File: config.mk
export PLATFORM = asap7
export DESIGN_NAME = ehl_gray_counter_flat
export DESIGN_NICKNAME = d
export VERILOG_FILES = /design/src/rtl/ehl_gray_counter_if.sv /design/src/rtl/ehl_gray_counter.sv /design/src/flat_wrapper.sv
export SDC_FILE = /design/constraint.sdc
export NUM_CORES = 1
export LEC_CHECK = 0
export BUFFER_PORTS_ARGS = -buffer_cell BUFx2_ASAP7_75t_R
export CAP_MARGIN = 20
export CORE_MARGIN = 2
export CORE_UTILIZATION = 54
export CORNER = TC
export CTS_CLUSTER_SIZE = 12
export DETAILED_ROUTE_END_ITERATION = 7
export PLACE_DENSITY = 0.82
export SYNTH_ARGS = -nofsm -noshare
export SYNTH_HDL_FRONTEND = slang
export SYNTH_SLANG_ARGS = --single-unit
File: constraint.sdc
# times in ps, capacitances in fF
create_clock -name clk -period 780 [get_ports clk]
set_input_delay 78 -clock clk [delete_from_list [all_inputs] [get_ports clk]]
set_output_delay 78 -clock clk [all_outputs]
set_load 5 [all_outputs]
File: src/rtl/ehl_gray_counter_if.sv
// Bundles the control inputs and count outputs of ehl_gray_counter.
// The master side drives the controls; the slave side is the counter itself.
interface ehl_gray_counter_if #(
  parameter int WIDTH = 5
);
  logic             clear;
  logic             load;
  logic [WIDTH-1:0] load_value;
  logic             enable;
  logic             down;
  logic [WIDTH-1:0] count_bin;
  logic [WIDTH-1:0] count_gray;
  logic [WIDTH-1:0] count_gray_next;
  logic             wrap;

  modport master (
    output clear, load, load_value, enable, down,
    input  count_bin, count_gray, count_gray_next, wrap
  );

  modport slave (
    input  clear, load, load_value, enable, down,
    output count_bin, count_gray, count_gray_next, wrap
  );
endinterface

File: src/rtl/ehl_gray_counter.sv
// Up/down counter holding binary and Gray copies of its value, with clear,
// load, optional saturation and a combinational look-ahead Gray output.
module ehl_gray_counter #(
  parameter int          WIDTH    = 5,
  parameter int unsigned INIT     = 0,
  parameter bit          SATURATE = 1'b0
) (
  input  logic              clk,
  input  logic              reset,
  ehl_gray_counter_if.slave bus
);

  localparam logic [WIDTH-1:0] INIT_V = WIDTH'(INIT);
  localparam logic [WIDTH-1:0] ZERO_V = {WIDTH{1'b0}};
  localparam logic [WIDTH-1:0] MAX_V  = {WIDTH{1'b1}};
  localparam logic [WIDTH-1:0] ONE_V  = {{(WIDTH-1){1'b0}}, 1'b1};

  function automatic logic [WIDTH-1:0] bin2gray(input logic [WIDTH-1:0] b);
    return b ^ (b >> 1);
  endfunction

  localparam logic [WIDTH-1:0] INIT_GRAY_V = INIT_V ^ (INIT_V >> 1);

  logic [WIDTH-1:0] count_bin_r;
  logic [WIDTH-1:0] count_gray_r;
  logic             wrap_r;
  logic [WIDTH-1:0] next_bin_s;
  logic             next_wrap_s;

  // Next-state selection: clear > load > step > hold; shared by registers and look-ahead.
  always_comb begin
    next_bin_s  = count_bin_r;
    next_wrap_s = 1'b0;
    if (bus.clear) begin
      next_bin_s = INIT_V;
    end else if (bus.load) begin
      next_bin_s = bus.load_value;
    end else if (bus.enable) begin
      if (bus.down) begin
        if (count_bin_r == ZERO_V) begin
          if (SATURATE) begin
            next_bin_s = ZERO_V;
          end else begin
            next_bin_s  = MAX_V;
            next_wrap_s = 1'b1;
          end
        end else begin
          next_bin_s = count_bin_r - ONE_V;
        end
      end else begin
        if (count_bin_r == MAX_V) begin
          if (SATURATE) begin
            next_bin_s = MAX_V;
          end else begin
            next_bin_s  = ZERO_V;
            next_wrap_s = 1'b1;
          end
        end else begin
          next_bin_s = count_bin_r + ONE_V;
        end
      end
    end else begin
      next_bin_s = count_bin_r;
    end
  end

  // Both count copies update on the same edge so they can never disagree.
  always_ff @(posedge clk or posedge reset) begin
    if (reset) begin
      count_bin_r  <= INIT_V;
      count_gray_r <= INIT_GRAY_V;
      wrap_r       <= 1'b0;
    end else begin
      count_bin_r  <= next_bin_s;
      count_gray_r <= bin2gray(next_bin_s);
      wrap_r       <= next_wrap_s;
    end
  end

  assign bus.count_bin       = count_bin_r;
  assign bus.count_gray      = count_gray_r;
  assign bus.count_gray_next = bin2gray(next_bin_s);
  assign bus.wrap            = wrap_r;

endmodule
File: src/flat_wrapper.sv
// flat-port wrapper written by rule: the top's interface ports become plain ports
module ehl_gray_counter_flat 
#(
  parameter int          WIDTH    = 5,
  parameter int unsigned INIT     = 0,
  parameter bit          SATURATE = 1'b0
)
  (clk, reset, bus_clear, bus_load, bus_load_value, bus_enable, bus_down, bus_count_bin, bus_count_gray, bus_count_gray_next, bus_wrap);
  ehl_gray_counter_if #(.WIDTH(WIDTH)) bus_i ();
  input  logic clk;
  input  logic reset;
  input wire logic [$bits(bus_i.clear)-1:0] bus_clear;
  input wire logic [$bits(bus_i.load)-1:0] bus_load;
  input wire logic [$bits(bus_i.load_value)-1:0] bus_load_value;
  input wire logic [$bits(bus_i.enable)-1:0] bus_enable;
  input wire logic [$bits(bus_i.down)-1:0] bus_down;
  output wire logic [$bits(bus_i.count_bin)-1:0] bus_count_bin;
  output wire logic [$bits(bus_i.count_gray)-1:0] bus_count_gray;
  output wire logic [$bits(bus_i.count_gray_next)-1:0] bus_count_gray_next;
  output wire logic [$bits(bus_i.wrap)-1:0] bus_wrap;
  assign bus_i.clear = bus_clear;
  assign bus_i.load = bus_load;
  assign bus_i.load_value = bus_load_value;
  assign bus_i.enable = bus_enable;
  assign bus_i.down = bus_down;
  assign bus_count_bin = bus_i.count_bin;
  assign bus_count_gray = bus_i.count_gray;
  assign bus_count_gray_next = bus_i.count_gray_next;
  assign bus_wrap = bus_i.wrap;
  ehl_gray_counter #(.WIDTH(WIDTH), .INIT(INIT), .SATURATE(SATURATE)) u_core (.clk(clk), .reset(reset), .bus(bus_i));
endmodule
### Word level (Yosys, flattened, before mapping)

Index checks and enable logic that the tools add are counted.

* input bits: 11
* output and inout bits: 16
* logic and storage cells: 20
* register bits after elaboration: 11

* bitwise logic cells: 1
* muxes and demuxes: 12
* reductions and logical operators: 1
* $add $sub $neg: 2
* eq/ne operators: 1

Operator list (count)
* 5-bit 2-to-1 mux: 6
* 1-bit 2-to-1 mux: 6
* 5-bit by 1-bit adder with 5-bit output, second input constant: 1
* 5-bit == test, second input constant: 1
* 5-bit zero test: 1
* 5-bit by 1-bit subtractor with 5-bit output, second input constant: 1
* 5-bit by 4-bit bitwise XOR with 5-bit output: 1

### Logic depth before layout (Yosys ltp)

Gate-level depths: netlist of the first run.

* word-level depth: 7
* mapped depth: 7
* mapped depth without buffers: 5

### Worst setup path before layout of the first run

No wires, ideal clock.

* path kind: flip-flop to output port
* start: register u_core.count_bin_r[1] (netlist: u_core.bus.count_bin[1])
* end: output bus_count_gray_next[3]
* path buffers: 2
* data required time: 702.0 ps
* arrival: 265.0 ps
* stages on the path, launching flop included: 8
* slack: 437.0 ps
* path through: DFFASRHQNx1 > BUFx6f > OR4x1 > OA33x2 > XNOR2x1 > OA211x2 > BUFx6f > XOR2x1

* longest elaborated chain between the ends: 7
* elaborated cells between the ends (all ways): 11
* classes of those cells: add/sub: 2; eq/ne: 1; mux: 6; bitwise: 1; reduce/logical: 1

RTL lines
* start, declared: RTL line ehl_gray_counter.sv:24 `logic [WIDTH-1:0] count_bin_r;`
* start signal, assigned: RTL line ehl_gray_counter.sv:74 `count_bin_r <= next_bin_s;`
* 5-bit by 1-bit adder with 5-bit output, or another cell as far along: RTL line ehl_gray_counter.sv:59 `next_bin_s = count_bin_r + ONE_V;`
* 5-bit 2-to-1 mux, on equally long branches: RTL line ehl_gray_counter.sv:51, ehl_gray_counter.sv:40
* 5-bit 2-to-1 mux (*): RTL line ehl_gray_counter.sv:39 `if (bus.down) begin`
* 5-bit 2-to-1 mux (*): RTL line ehl_gray_counter.sv:38 `end else if (bus.enable) begin`
* 5-bit 2-to-1 mux (*): RTL line ehl_gray_counter.sv:36 `end else if (bus.load) begin`
* 5-bit 2-to-1 mux (*): RTL line ehl_gray_counter.sv:34 `if (bus.clear) begin`
* net u_core.next_bin_s[4]: RTL line ehl_gray_counter.sv:27 `logic [WIDTH-1:0] next_bin_s;`
* 5-bit by 4-bit bitwise XOR with 5-bit output (*): RTL line ehl_gray_counter.sv:19 `return b ^ (b >> 1);`
* end, declared: RTL line flat_wrapper.sv:19 `output wire logic [$bits(bus_i.count_gray_next)-1:0] bus_count_gray_next;`

Mark *: on every way through the listed nets, which the timed path passes. The rest lies on a longest branch.

### Worst setup path in the final report of the first run

* start: register u_core.count_bin_r[0] (netlist: u_core.bus.count_bin[0])
* end: output bus_count_gray_next[3]

* longest elaborated chain between the ends: 7
* elaborated cells between the ends (all ways): 11
* classes of those cells: add/sub: 2; eq/ne: 1; mux: 6; bitwise: 1; reduce/logical: 1

RTL lines (RTL line)
* 5-bit by 1-bit adder with 5-bit output, or another cell as far along: ehl_gray_counter.sv:59
* 5-bit 2-to-1 mux, on equally long branches: ehl_gray_counter.sv:51, ehl_gray_counter.sv:40
* 5-bit 2-to-1 mux (*): ehl_gray_counter.sv:39
* 5-bit 2-to-1 mux (*): ehl_gray_counter.sv:38
* 5-bit 2-to-1 mux (*): ehl_gray_counter.sv:36
* 5-bit 2-to-1 mux (*): ehl_gray_counter.sv:34
* 5-bit by 4-bit bitwise XOR with 5-bit output (*): ehl_gray_counter.sv:19

Every way passes the cells marked *; elsewhere a longest branch is shown, timed or not.

==> metrics.md, run 1 <==
| Metric | Value |
|---|---|
| Drt pass-1 iters | 3 |
| Maximum vdd drop | 1.23 mV |
| DRT Wirelength | 189 um |
| Final WS setup | ~360 ps |
| Via count | 675 |
| CTS Sinks | 10 |
| Crit-path max cell delay | 93 ps |
| Worst-path cell chain | OR4x1 -> OA33x2 -> XNOR2x1 -> OA211x2 -> XOR2x1 -> BUFx2 |
| GPL Wtd Cong | between 0.5 and 0.6 |
| Period utilization | 53.9% |
| Final cell count without fillers | between 100 and 150 |
| Setup TNS | 0 ps |
| CP Buf/Inv Count | 1 |
| DRC | 0 |
| Hold Crit Class | in2async |
| Clock Latency Late Sink | 39 ps |
| Reg clk slew, reported paths | about 17 ps |
| Via count of the first global-routing pass | roughly 620 |
| Required @ worst endpoint | between 700 and 800 ps |
| Nets@finish | 115 |
| Total grt overflow | 0 |
| Row cnt | 15 |
| Dpl cells | ~130 |
| Status | completed |
| Fillers | between 100 and 150 |
| WHS | roughly 54 ps |
| Core box area | 17.3 um^2 |
| Most common cell after layout, fill and taps aside | BUFx2 |
| Largest net degree at the start of global routing | 11 |
| Final slew viol count | 0 |
| Cts hold-fix bufs | 0 |
| Power density cells | ~3300 nW/um^2 |
| N_diodes | 0 |
| FF+latch count, synth | 10 |
| Tightest Pin Transition | slightly below 90 ps |
| Worst setup EP type | output port |
| H-tree Lvls | 1 |
| Setup violations, final | 0 |
| Area growth syn-to-layout | 20.9% |
| Post-CTS Resized | 0 |
| Routed Antenna Nets | 0 |
| Clk buf depth | 2 |
| Via-to-Cell Ratio | slightly above 5 |
| Die area | roughly 70 um^2 |
| RSZ-0062 raised after global routing | false |
| Sequential cell area fraction in the yosys report | 37.1% |
| Ys Warns | 1 |
| Dpl ws | 405 ps |
| Fmax | roughly 2.4 GHz |
| Clk Tree Root Cell | BUFx2 |
| Max_cap viols | 0 |
| Worst Setup Start Kind | register |
| Clock Skews | between 2 and 2.5 ps |
| Family with the most delay on the worst path | flip-flops |
| Wire length of the first global-routing pass | between 200 and 300 um |
| GRT Util Overall | 3.53% |
| Worst EP arrival | ~340 ps |
| Initial Util | 59.1% |
| Die height | 8.35 um |
| Total CTS buffers | 3 |
| Critical path's slowest cell | DFFASRHQNx1 |
| Cell variety after synth | 28 |
| CTS tree | built |
| DP HPWL | around 170 um |
| Crit Path Class | reg2out |
| Syn Inst Count | 75 |
| Syn Area/Cell | 0.136 um^2 |
| # IOs | 27 |
| Slew margin rel. | 73.0% |
| Port Buffers | 26 |
| Layout cell share with drive strength beyond 1 | 43.1% |
| DRT iter0 DRCs | 18 |
| Lkg Pwr | 7.78 nW |
| Predominant post-synthesis flop cell | DFFASRHQNx1 |
| Synth Cell Area | 10.2 um^2 |
| Postcts setup bufs | 0 |
| Ys async rst share | 100% |
| Most frequent cells in the layout | BUFx2 (29), INVx1 (14), DFFASRHQNx1 (10), TIEHIx1 (10) |
| Crit path max fanout | 9 |
| DR WL/cell | 1.43 um |
| Min Tclk post-route | around 420 ps |
| Hold Vio Cnt, Final | 0 |
| Die Span X | between 8 and 9 um |
## worst paths after layout
| kind | slack, ps | from | end | depth (start not counted) |
|---|---|---|---|---|
| setup / recovery | 360 | u_core.bus.count_bin[0]$_DFF_PP0_ | bus_count_gray_next[3] | 6 |
| hold / removal | 54 | reset | u_core.bus.count_gray[1]$_DFF_PP0_ | 2 |
| setup reg to reg | 500 | u_core.bus.count_bin[0]$_DFF_PP0_ | u_core.bus.count_gray[3]$_DFF_PP0_ | 5 |
| hold reg to reg | 92 | u_core.bus.count_bin[4]$_DFF_PP0_ | u_core.bus.wrap$_DFF_PP0_ | 2 |
| max in group asynchronous | 706 | reset | u_core.bus.count_bin[0]$_DFF_PP0_ | 2 |
| min in group clk | 70 | bus_load_value[3] | u_core.bus.count_bin[3]$_DFF_PP0_ | 2 |
## flip-flops by register name (all words and copies together) (netlist names)
signal                 cells
u_core.bus.count_bin       5
u_core.bus.wrap            1
u_core.bus.count_gray      4
## cell type report
cell class / instances / area [um^2] / area share, %
multi-input combinational: 39 / 4.51 / 36.5
sequential: 10 / 3.79 / 30.7
timing repair buffer: 26 / 1.90 / 15.4
tap: 30 / 0.875 / 7.09
inverter: 14 / 0.612 / 4.96
tie: 10 / 0.437 / 3.55
clock buffer: 3 / 0.219 / 1.77
## cells in the mapped netlist, types with 2 or more instances
cell type / n / area, um^2
OA211x2: 2 / 0.233
AO21x1: 3 / 0.262
INVx1: 14 / 0.612
DFFASRHQNx1: 10 / 3.79
XNOR2x2: 2 / 0.321
XNOR2x1: 2 / 0.350
NOR2x1: 4 / 0.350
XOR2x2: 3 / 0.481
AND2x2: 4 / 0.350
AND3x1: 3 / 0.262
BUFx2: 4 / 0.292
NAND2x1: 3 / 0.262
BUFx6f: 6 / 0.875
## per-stage QoR
stage | utilization [%] | total power [mW] | instance area (um^2)
floorplan | - | 0.0302 | 10.6
global placement | 70.1 | 0.0329 | 12.1
detailed placement | 70.1 | 0.0330 | 12.1
CTS | 71.4 | 0.0413 | 12.3
global route | 71.4 | 0.0425 | 12.3
finish | 71.4 | 0.0410 | 12.3
## routing by layer
layer  wire length [um]  global-route usage (%)
M2                   59                    6.01
M3                   92                    6.80
M4                   24                    2.26
M5                   13                    2.35
M6                    0                       0
M7                    0                       0
## cells by family (layout without fill, tap and decap cells)
group / count (synthesis) / in the layout / synth area share, %
AOI/OAI and AO/OA: 10 / 10 / 11.1
and+or+nand+nor: 21 / 21 / 20.0
other: 1 / 10 / 0.429
DFF: 10 / 10 / 37.1
buffers and inverters: 25 / 43 / 18.3
xor gates and xnor gates: 8 / 8 / 13.0
## power breakdown
part	internal, mW	switching [mW]
sequential	0.0130	0.00159
combinational	0.00730	0.0107
clock	0.00395	0.00456
Power figures use the tool's default switching activity.
==> run 2: changes to the inputs <==
CORE_ASPECT_RATIO = 0.8   (was not set)
CORE_UTILIZATION = 45   (was 54)
PLACE_DENSITY = 0.73   (was 0.82)
clock period = 380 ps   (was 780 ps; I/O delays follow)
==> metrics.md, run 2 (synthesis results as in run 1) <==
| Metric | Value |
|---|---|
| Drt pass-1 iters | 4 |
| Crit path max fanout | 7 |
| Critical path's slowest cell | DFFASRHQNx1 |
| Fmax | around 2.7 GHz |
| Post-CTS Resized | 0 |
| DRT iter0 DRCs | between 40 and 50 |
| Final cell count without fillers | approximately 140 |
| DR WL/cell | approximately 1.5 um |
| CTS tree | built |
| Required @ worst endpoint | about 340 ps |
| Core box area | around 21 um^2 |
| Via count | just over 700 |
| Nets@finish | ~120 |
| Maximum vdd drop | 2.99 mV |
| Most common cell after layout, fill and taps aside | BUFx2 |
| Status | completed |
| Area growth syn-to-layout | 24.0% |
| Clock Skews | about 2.2 ps |
| Clock Latency Late Sink | ~39 ps |
| Total grt overflow | 0 |
| Crit-path max cell delay | between 80 and 90 ps |
| Via-to-Cell Ratio | roughly 5.3 |
| Min Tclk post-route | 369 ps |
| Max_cap viols | 0 |
| Worst-path cell chain | OR4x1 -> OA33x2 -> XNOR2x1 -> OA211x2 -> XOR2x1 -> BUFx2 |
| DP HPWL | approximately 180 um |
| H-tree Lvls | 1 |
| Clk Tree Root Cell | BUFx2 |
| RSZ-0062 raised after global routing | false |
| Dpl ws | 52.7 ps |
| Worst EP arrival | about 330 ps |
| Post-route cell area | between 10 and 15 um^2 |
| Slew margin rel. | roughly 74% |
| Initial Util | roughly 48% |
| Period utilization | between 90% and 100% |
| Final WS setup | about 11 ps |
| Hold Crit Class | in2async |
| Lkg Pwr | around 8.3 nW |
| Die Span X | roughly 9.3 um |
| DRT Wirelength | between 200 and 250 um |
| Layout cell share with drive strength beyond 1 | 44.8% |
| Worst setup EP type | output port |
| Reg clk slew, reported paths | between 15 and 20 ps |
| Wire length of the first global-routing pass | roughly 340 um |
| Tightest Pin Transition | roughly 83 ps |
| Crit Path Class | reg2out |
| N_diodes | 0 |
| Total CTS buffers | 3 |
| GPL Wtd Cong | between 0.4 and 0.5 |
| Max reg flops | 5 |
| Dpl cells | roughly 130 |
| Dpl cell area | 12.3 um^2 |
| Core Util, Final | 59.7% |
| Postcts setup bufs | 0 |
| DRC | 0 |
| Clk buf depth | 2 |
| Final slew viol count | 0 |
| Routed Antenna Nets | 0 |
| Hold Vio Cnt, Final | 0 |
| Setup TNS | 0 ps |
| Die height | ~8.3 um |
| Power density cells | 6800 nW/um^2 |
| Setup violations, final | 0 |
| Largest net degree at the start of global routing | 11 |
| CTS Sinks | 10 |
| # IOs | 27 |
| Via count of the first global-routing pass | slightly below 700 |
| Port Buffers | 26 |
| Most frequent cells in the layout | BUFx2 (29), INVx1 (14), DFFASRHQNx1 (10), TIEHIx1 (10) |
| GRT Util Overall | under 10% |
| Row cnt | 15 |
| Cts hold-fix bufs | 0 |
| Die area | 77.0 um^2 |
| Worst Setup Start Kind | register |
## run 2: cell types whose count changed in the layout (fill, tap and decap cells not counted), sizes merged
cell,previous run,this run
BUF,29,32
## run 2: area by class of cell
class                      count  area [um^2]
fill                         110         8.56
multi-input combinational     39         4.51
sequential                    10         3.79
timing repair buffer          29         2.22
tap                           30        0.875
inverter                      14        0.612
tie                           10        0.437
clock buffer                   3        0.219
## run 2: through the flow
stage / total power, mW / hold WS (ps)
final: 0.0861 / 14.4
after global routing: 0.0890 / 15.6
after CTS: 0.0860 / 14.9
after detailed placement: 0.0686 / 59.7
after global placement: 0.0683 / 58.5
after floorplan: 0.0619 / 37.6
## run 2: path summary, 6_finish.rpt
kind                                                    from                                 end  slack [ps]  cells after the start
setup reg to reg           u_core.bus.count_bin[2]$_DFF_PP0_  u_core.bus.count_gray[2]$_DFF_PP0_         112                      5
hold / removal                                         reset           u_core.bus.wrap$_DFF_PP0_          14                      2
hold reg to reg            u_core.bus.count_bin[4]$_DFF_PP0_           u_core.bus.wrap$_DFF_PP0_          95                      2
setup / recovery           u_core.bus.count_bin[2]$_DFF_PP0_              bus_count_gray_next[3]          11                      6
min in group clk                           bus_load_value[1]   u_core.bus.count_bin[1]$_DFF_PP0_          30                      2
max in group asynchronous                              reset   u_core.bus.count_bin[0]$_DFF_PP0_         345                      2
## run 2: routing by layer
metal	global-route usage [%]	up-vias	routed length, um
M7	0	-	0
M6	0	0	0
M5	2.16	0	15
M4	2.25	15	30
M3	6.17	53	94
M2	6.37	371	70
M1	-	276	-
## run 2: critical path, delay by kind of cell, from the launching register on
kind	cells	cell delay, ps
compound gates	2	79
buf+inv	1	30
xor+xnor	2	49
flops	1	86
simple gates	1	46
## run 2: where the power goes
part / switching, mW / internal (mW)
combinational: 0.0235 / 0.0161
clock: 0.00979 / 0.00813
sequential: 0.00203 / 0.0266
total: 0.0353 / 0.0508
